`src/rtl/chacha_round_ctrl.sv`:
```
// ChaCha block sequencer: load, ROUNDS x 4 quarter-round steps, feed-forward, then hold the block until read.
// Latency: start sampled at edge E -> load_en E+1, qr_en E+2..E+4*ROUNDS+1, ff_en E+4*ROUNDS+2, valid E+4*ROUNDS+3.
// Backpressure: valid holds until read_ack; start is ignored while busy or while valid waits without read_ack.
module chacha_round_ctrl #(
    parameter int          ROUNDS   = 20,
    parameter logic [31:0] CTR_INIT = 32'h0000_0000
) (
    input  logic        clk,
    input  logic        rst_n,
    input  logic        start,
    input  logic        read_ack,
    output logic        load_en,
    output logic        qr_en,
    output logic [1:0]  qr_step,
    output logic        qr_diag,
    output logic        ff_en,
    output logic        busy,
    output logic        valid,
    output logic [31:0] blk_ctr,
    output logic        ctr_wrap
);

    // Double-round counter reaches ROUNDS/2 on the final step, so it needs one spare bit.
    localparam int             DW      = $clog2(ROUNDS / 2) + 1;
    localparam logic [DW-1:0]  DR_LAST = DW'(ROUNDS / 2 - 1);

    typedef enum logic [2:0] {
        S_IDLE,
        S_LOAD,
        S_ROUND,
        S_FEED,
        S_VALID
    } state_t;

    state_t          state_q,    state_d;
    logic [1:0]      step_q,     step_d;
    logic            diag_q,     diag_d;
    logic [DW-1:0]   dr_cnt_q,   dr_cnt_d;
    logic [31:0]     blk_ctr_q,  blk_ctr_d;
    logic            ctr_wrap_q, ctr_wrap_d;
    logic            load_en_q,  load_en_d;
    logic            qr_en_q,    qr_en_d;
    logic [1:0]      qr_step_q,  qr_step_d;
    logic            qr_diag_q,  qr_diag_d;
    logic            ff_en_q,    ff_en_d;
    logic            busy_q,     busy_d;
    logic            valid_q,    valid_d;

    // Next-state, counter updates, and output decode from the next state so every output is a flop.
    always_comb begin
        state_d    = state_q;
        step_d     = step_q;
        diag_d     = diag_q;
        dr_cnt_d   = dr_cnt_q;
        blk_ctr_d  = blk_ctr_q;
        ctr_wrap_d = 1'b0;

        case (state_q)
            S_IDLE: begin
                if (start) begin
                    state_d = S_LOAD;
                end
            end
            S_LOAD: begin
                state_d  = S_ROUND;
                step_d   = 2'd0;
                diag_d   = 1'b0;
                dr_cnt_d = '0;
            end
            S_ROUND: begin
                step_d = step_q + 2'd1;
                if (step_q == 2'd3) begin
                    diag_d = ~diag_q;
                    if (diag_q) begin
                        dr_cnt_d = dr_cnt_q + DW'(1);
                        if (dr_cnt_q == DR_LAST) begin
                            state_d = S_FEED;
                        end
                    end
                end
            end
            S_FEED: begin
                state_d = S_VALID;
            end
            S_VALID: begin
                // A start without read_ack is dropped; with read_ack it chains straight into the next load.
                if (read_ack) begin
                    blk_ctr_d  = blk_ctr_q + 32'd1;
                    ctr_wrap_d = (blk_ctr_q == 32'hFFFF_FFFF);
                    state_d    = start ? S_LOAD : S_IDLE;
                end
            end
            default: begin
                state_d = S_IDLE;
            end
        endcase

        load_en_d = (state_d == S_LOAD);
        qr_en_d   = (state_d == S_ROUND);
        qr_step_d = qr_en_d ? step_d : 2'd0;
        qr_diag_d = qr_en_d & diag_d;
        ff_en_d   = (state_d == S_FEED);
        busy_d    = load_en_d | qr_en_d | ff_en_d;
        valid_d   = (state_d == S_VALID);
    end

    // State, counters and registered outputs; reset abandons any block in flight.
    always_ff @(posedge clk) begin
        if (!rst_n) begin
            state_q    <= S_IDLE;
            step_q     <= 2'd0;
            diag_q     <= 1'b0;
            dr_cnt_q   <= '0;
            blk_ctr_q  <= CTR_INIT;
            ctr_wrap_q <= 1'b0;
            load_en_q  <= 1'b0;
            qr_en_q    <= 1'b0;
            qr_step_q  <= 2'd0;
            qr_diag_q  <= 1'b0;
            ff_en_q    <= 1'b0;
            busy_q     <= 1'b0;
            valid_q    <= 1'b0;
        end else begin
            state_q    <= state_d;
            step_q     <= step_d;
            diag_q     <= diag_d;
            dr_cnt_q   <= dr_cnt_d;
            blk_ctr_q  <= blk_ctr_d;
            ctr_wrap_q <= ctr_wrap_d;
            load_en_q  <= load_en_d;
            qr_en_q    <= qr_en_d;
            qr_step_q  <= qr_step_d;
            qr_diag_q  <= qr_diag_d;
            ff_en_q    <= ff_en_d;
            busy_q     <= busy_d;
            valid_q    <= valid_d;
        end
    end

    assign load_en  = load_en_q;
    assign qr_en    = qr_en_q;
    assign qr_step  = qr_step_q;
    assign qr_diag  = qr_diag_q;
    assign ff_en    = ff_en_q;
    assign busy     = busy_q;
    assign valid    = valid_q;
    assign blk_ctr  = blk_ctr_q;
    assign ctr_wrap = ctr_wrap_q;

endmodule

```
`config.mk`:
```
export PLATFORM = ihp-sg13g2
export DESIGN_NAME = chacha_round_ctrl
export DESIGN_NICKNAME = d
export VERILOG_FILES = /design/src/rtl/chacha_round_ctrl.sv
export SDC_FILE = /design/constraint.sdc
export NUM_CORES = 1
export LEC_CHECK = 0
export BUFFER_PORTS_ARGS = -buffer_cell sg13g2_buf_4
export CORE_ASPECT_RATIO = 1.2
export CORE_UTILIZATION = 50
export CTS_CLUSTER_SIZE = 8
export DETAILED_ROUTE_END_ITERATION = 7
export HOLD_SLACK_MARGIN = 0.15
export MAX_ROUTING_LAYER = Metal4
export PLACE_DENSITY = 0.84
export SLEW_MARGIN = 5
export SYNTH_ARGS = -nofsm -noshare
export SYNTH_HDL_FRONTEND = slang
export SYNTH_SLANG_ARGS = --single-unit
```
`constraint.sdc`:
```
create_clock -name clk -period 3.2 [get_ports clk]
set_input_delay 0.48 -clock clk [delete_from_list [all_inputs] [get_ports clk]]
set_output_delay 0.48 -clock clk [all_outputs]
set_load 0.01 [all_outputs]
```
## Word-level counts from Yosys, hierarchy flattened

Cells that the tools add are included.
Widths: inputs -> output; s select.

| word-level totals | value |
|---|---|
| flip-flop bits (word level) | 52 |
| bits of input ports | 4 |
| output and inout port bits | 41 |
| logic and storage cells | 52 |

| operators by class | value |
|---|---|
| add/sub/neg operators | 3 |
| equal/unequal tests | 13 |
| muxes and demuxes | 13 |
| bitwise logic cells | 4 |
| reduce and logical (&&, ||, !) cells | 6 |

Operator list:

| cell | number |
|---|---|
| $add 32x1->32 const B | 1 |
| $eq 32x32->1 const B | 1 |
| $mux 3 | 5 |
| $pmux 3 s5 | 1 |
| $eq 3x2->1 const B | 4 |
| $mux 5 | 2 |
| $pmux 5 s2 | 1 |
| $eq 3x1->1 const B | 2 |
| $eq 3x3->1 const B | 2 |
| $reduce_and 3->1 | 2 |
| $add 5x1->5 const B | 1 |
| $eq 5x4->1 const B | 1 |
| $ne 2x2->1 const B | 2 |
| $pmux 2 s2 | 1 |
| $reduce_and 2->1 | 2 |
| $logic_not 3->1 | 1 |
| $add 2x1->2 const B | 1 |
| $eq 2x2->1 const B | 1 |
| $mux 1 | 2 |
| $or 1x1->1 | 2 |
| $pmux 1 s2 | 1 |
| $reduce_bool 2->1 | 1 |
| $and 1x1->1 | 1 |
| $not 1->1 | 1 |

## Logic depth before layout (Yosys ltp)

| logic depth | value |
|---|---|
| depth in word-level cells | 8 |
| depth in mapped cells | 7 |
| gate-level depth less buffers | 5 |

## Worst setup path after synthesis

No wires, ideal clock.

| timing path | value |
|---|---|
| kind | input to register |
| start point | input port read_ack |
| end point | register blk_ctr_q[31], in the netlist blk_ctr[31] |
| library setup time | 122 ps |
| arrival time | 1,311 ps |
| data required time | 3,078 ps |
| slack | 1,767 ps |
| stages on the path | 5 |
| buffers on the path | 0 |
| cell sequence | and3_1 -> nand3_1 -> or4_1 -> nor3_1 -> mux2_1 |

| on the way | value |
|---|---|
| longest elaborated chain between the ends | 1 |

Ends and longest elaborated chain:

| what | RTL line | RTL |
|---|---|---|
| start, declared | 11 | `input logic read_ack,` |
| $reduce_and 2->1 (no line) | - |  |
| end signal, assigned | 128 | `blk_ctr_q <= blk_ctr_d;` |
| end, declared | 39 | `logic [31:0] blk_ctr_q, blk_ctr_d;` |

Every way passes these cells.
A chain may end at the register's enable or synchronous reset.

## Worst setup path after layout

| timing path | value |
|---|---|
| start point | register blk_ctr_q[5], in the netlist blk_ctr[5] |
| end point | register blk_ctr_q[29], in the netlist blk_ctr[29] |

| on the way | value |
|---|---|
| longest elaborated chain between the ends | 1 |

Ends and longest elaborated chain:

| what | RTL line | RTL |
|---|---|---|
| $add 32x1->32 | 88 | `blk_ctr_d = blk_ctr_q + 32'd1;` |

Every way passes these cells.

==> run_summary.xml <==
<?xml version="1.0" encoding="UTF-8"?>
<metrics>
  <group name="drt">
    <metric name="via_count" unit="">1969</metric>
    <metric name="drc" unit="">0</metric>
    <metric name="drt_first_iter_violations" unit="">125</metric>
    <metric name="detailedRoute.firstPassIterationCount" unit="">4</metric>
    <metric name="antenna_left" unit="">0</metric>
    <metric name="totalWireLength" unit="mm">7.53</metric>
    <metric name="post_drt_via_cell_ratio" unit="">5.29</metric>
    <metric name="post_drt_wl_per_cell" unit="um">20.2</metric>
  </group>
  <group name="global_routing">
    <metric name="initial_antenna_violation_count" unit="">0</metric>
    <metric name="globalRouteOverflowTotal" unit="">0</metric>
    <metric name="grt_start_max_net_pins" unit="">9</metric>
    <metric name="first_global_vias" unit="">1987</metric>
    <metric name="grt_first_pass_wirelength" unit="mm">12.1</metric>
    <metric name="groute.usage.overall" unit="%">8.76</metric>
  </group>
  <group name="finish">
    <metric name="multiInputGateArea" unit="mm^2">0.00194</metric>
    <metric name="count_of_filler_cells_inserted_in_the_layout" unit="">469</metric>
    <metric name="design.final.nets" unit="">373</metric>
    <metric name="final_area" unit="mm^2">0.00575</metric>
    <metric name="seqCellArea" unit="mm^2">0.00250</metric>
    <metric name="area_delta_synth_final" unit="%">25.0</metric>
    <metric name="antennaDiodeCount" unit="">0</metric>
    <metric name="drive_gt1_share" unit="%">15.1</metric>
  </group>
  <group name="yosys">
    <metric name="synth.area.top_cells" unit="">dfrbpq_1 (54%), nor2_1 (6.5%), xnor2_1 (5.7%), xor2_1 (3.5%), nand4_1 (2.6%)</metric>
    <metric name="syn-instance-count" unit="">265</metric>
    <metric name="post_synth.cell_area_avg" unit="um^2">17.3</metric>
    <metric name="post-synth-top-area-cell" unit="">dfrbpq_1</metric>
    <metric name="yosys_synthesis_warning_count" unit="">1</metric>
    <metric name="synth-seq-area-share" unit="%">54.4</metric>
    <metric name="synthFlopType" unit="">dfrbpq_1</metric>
    <metric name="synth_top_area_share" unit="%">54.4</metric>
    <metric name="mappedNetlistArea" unit="mm^2">0.00460</metric>
    <metric name="synth.distinct_cells" unit="">30</metric>
    <metric name="postSynthRegisterBits" unit="">51</metric>
  </group>
  <group name="clock_tree">
    <metric name="cts-htree-levels" unit="">3</metric>
    <metric name="cts_hold_repair.buffers" unit="">0</metric>
    <metric name="post_cts.repair.setup_buffers" unit="">0</metric>
    <metric name="cts.sinks" unit="">51</metric>
    <metric name="clock-root-buffer" unit="">buf_4</metric>
    <metric name="cts.reportedPaths.clkPinSlew" unit="ns">0.05</metric>
    <metric name="total_cts_buffers" unit="">9</metric>
    <metric name="post_cts.resized_instances" unit="">0</metric>
    <metric name="tritoncts" unit="">built</metric>
    <metric name="clk_latency" unit="ns">0.23</metric>
    <metric name="clockBufferDepth" unit="">2</metric>
  </group>
  <group name="timing">
    <metric name="setup_viol" unit="">0</metric>
    <metric name="setup_tns" unit="ns">0</metric>
    <metric name="tightest_slew" unit="ns">0.390</metric>
    <metric name="fmax" unit="MHz">627</metric>
    <metric name="slew_violations" unit="">0</metric>
    <metric name="finalCritPeriodShare" unit="%">49.8</metric>
    <metric name="fin_skew" unit="ns">0.00675</metric>
    <metric name="fanout_violations" unit="">0</metric>
    <metric name="timing.final.crit_period" unit="ns">1.60</metric>
    <metric name="max_slew_margin" unit="%">84.5</metric>
    <metric name="rsz0062_at_grt" unit="">no</metric>
    <metric name="hold_viol" unit="">0</metric>
  </group>
  <group name="power_and_ir_drop">
    <metric name="power-per-cell-area" unit="mW/mm^2">202</metric>
    <metric name="vdd_ir_drop_max" unit="uV">1770</metric>
    <metric name="p_leak" unit="nW">220</metric>
  </group>
  <group name="floorplanning">
    <metric name="die_height" unit="um">140</metric>
    <metric name="core-area" unit="mm^2">0.00887</metric>
    <metric name="floorplan.io_pins" unit="">45</metric>
    <metric name="fp.dieArea" unit="mm^2">0.0172</metric>
    <metric name="chipWidth" unit="um">123</metric>
    <metric name="placement_rows" unit="">27</metric>
    <metric name="initial_utilization" unit="%">51.8</metric>
    <metric name="tapcell.inserted" unit="">0</metric>
  </group>
  <group name="hold_path">
    <metric name="hold_start" unit="">blk_ctr[30]</metric>
    <metric name="min-delay-path-class" unit="">reg -&gt; reg</metric>
    <metric name="hold_depth" unit="">1</metric>
    <metric name="hold_path_end" unit="">ctr_wrap</metric>
  </group>
  <group name="setup_path">
    <metric name="worst_ep_required_time" unit="ns">3.32</metric>
    <metric name="r2r_cells" unit="">5</metric>
    <metric name="arrival" unit="ns">1.71</metric>
    <metric name="r2r_slack" unit="ns">1.60</metric>
    <metric name="worstSetupPathType" unit="">reg -&gt; reg</metric>
    <metric name="r2r_start" unit="">blk_ctr[5]</metric>
    <metric name="end_kind" unit="">flip-flop</metric>
    <metric name="worstSetupStartpointType" unit="">flip-flop</metric>
    <metric name="timing.critical_path.fanout_max" unit="">6</metric>
    <metric name="r2r_end" unit="">blk_ctr[29]</metric>
  </group>
  <group name="job">
    <metric name="maxCapViolCount" unit="">0</metric>
  </group>
  <group name="placement">
    <metric name="placedInstanceArea" unit="mm^2">0.00559</metric>
    <metric name="routabilityCongestion" unit="">0.622</metric>
    <metric name="port_buffers" unit="">44</metric>
    <metric name="half_perimeter_wire_length_of_the_detailed_placement_result" unit="mm">5.96</metric>
  </group>
  <group name="run_status">
    <metric name="result_of_the_run" unit="">completed</metric>
  </group>
</metrics>
==> flip-flops by register name (all words and copies together), names as in the netlist <==
register  cells
state_q       3
busy          1
qr_step       2
ctr_wrap      1
diag_q        1
load_en       1
qr_en         1
ff_en         1
step_q        2
blk_ctr      32
qr_diag       1
dr_cnt_q      5
==> worst max-delay path, stage by stage (launching register included) <==
cell      delay, ns
dfrbpq_1       0.25
and4_2         0.23
nand4_1        0.35
nor4_1         0.38
a21o_1         0.21
a21oi_1        0.06
==> worst max path at each step <==
stage / start / slack, ns / endpoint / cells after the start
2_1_floorplan: read_ack / 1.77 / blk_ctr[31] / 5
3_3_place_gp: read_ack / 1.58 / blk_ctr[20] / 7
3_5_place_dp: read_ack / 1.54 / blk_ctr[29] / 6
4_1_cts: blk_ctr[5] / 1.64 / blk_ctr[29] / 5
5_1_grt: blk_ctr[5] / 1.52 / blk_ctr[29] / 5
6_report: blk_ctr[5] / 1.60 / blk_ctr[29] / 5
==> cell families after synthesis <==
kind of cell | synth area share [%]
flops | 54.4
xor+xnor | 9.16
other cells | 0.158
compound gates | 4.89
mux | 1.58
buf+inv | 3.36
simple gates | 26.5
==> per-stage QoR <==
| stage | worst slack [ns] | hold WS, ns | cells | utilization [%] | power (mW) |
|---|---|---|---|---|---|
| 2_1_floorplan | 1.77 | 0.286 | 315 | - | 0.913 |
| 3_3_place_gp | 1.58 | 0.300 | 358 | 63.0 | 0.927 |
| 3_5_place_dp | 1.54 | 0.312 | 358 | 63.0 | 0.929 |
| 4_1_cts | 1.64 | 0.325 | 372 | 64.8 | 1.17 |
| 5_1_grt | 1.52 | 0.347 | 372 | 64.8 | 1.20 |
| 6_report | 1.60 | 0.319 | 372 | 64.8 | 1.16 |
==> Yosys cell counts, types with 5 or more instances <==
master,number
a21oi_1,11
and2_1,13
and4_1,6
buf_1,11
dfrbpq_1,51
inv_1,12
nand2_1,14
nand3_1,13
nand4_1,11
nor2_1,41
nor2b_1,5
nor3_1,8
nor4_1,8
o21ai_1,6
xnor2_1,18
xor2_1,11
==> layer usage <==
metal	track usage (%)	wire length [um]	vias up
Metal4	0	71	0
Metal5	-	0	-
Metal3	8.49	2980	14
Metal2	17.9	4470	859
Metal1	-	-	1096
==> cell type report <==
type / instances / share of cell area, %
repair buffers: 55 / 12.5
inverters: 12 / 1.14
tie cells: 51 / 6.44
clock inverters: 5 / 0.474
multi-input cells: 189 / 33.7
flip-flops and latches: 51 / 43.5
clock buffers: 9 / 2.27
==> where the power goes <==
group	total [mW]	switching (mW)	internal (mW)
clock network	0.247	0.138	0.108
registers	0.872	0.00337	0.869
logic	0.0442	0.0285	0.0157
total	1.16	0.170	0.993
==> layout by cell type (no fill, tap or decap) <==
cell type | netlist | routed
a21o_1 | 3 | 3
a21oi_1 | 11 | 11
a22oi_1 | 3 | 3
and2_1 | 13 | 13
and3_1 | 2 | 2
and4_1 | 6 | 6
and4_2 | 1 | 1
buf_1 | 11 | 11
buf_4 | 0 | 53
dfrbpq_1 | 51 | 51
inv_1 | 12 | 17
mux2_1 | 4 | 4
nand2_1 | 14 | 14
nand2b_1 | 3 | 3
nand3_1 | 13 | 13
nand3b_1 | 1 | 1
nand4_1 | 11 | 11
nor2_1 | 41 | 41
nor2_2 | 1 | 1
nor2b_1 | 5 | 5
nor3_1 | 8 | 8
nor3_2 | 1 | 1
nor4_1 | 8 | 8
o21ai_1 | 6 | 6
or2_1 | 1 | 1
or3_1 | 3 | 3
or4_1 | 1 | 1
tiehi | 1 | 51
xnor2_1 | 18 | 18
xor2_1 | 11 | 11
Note: power is estimated with default switching activity, not from simulation.
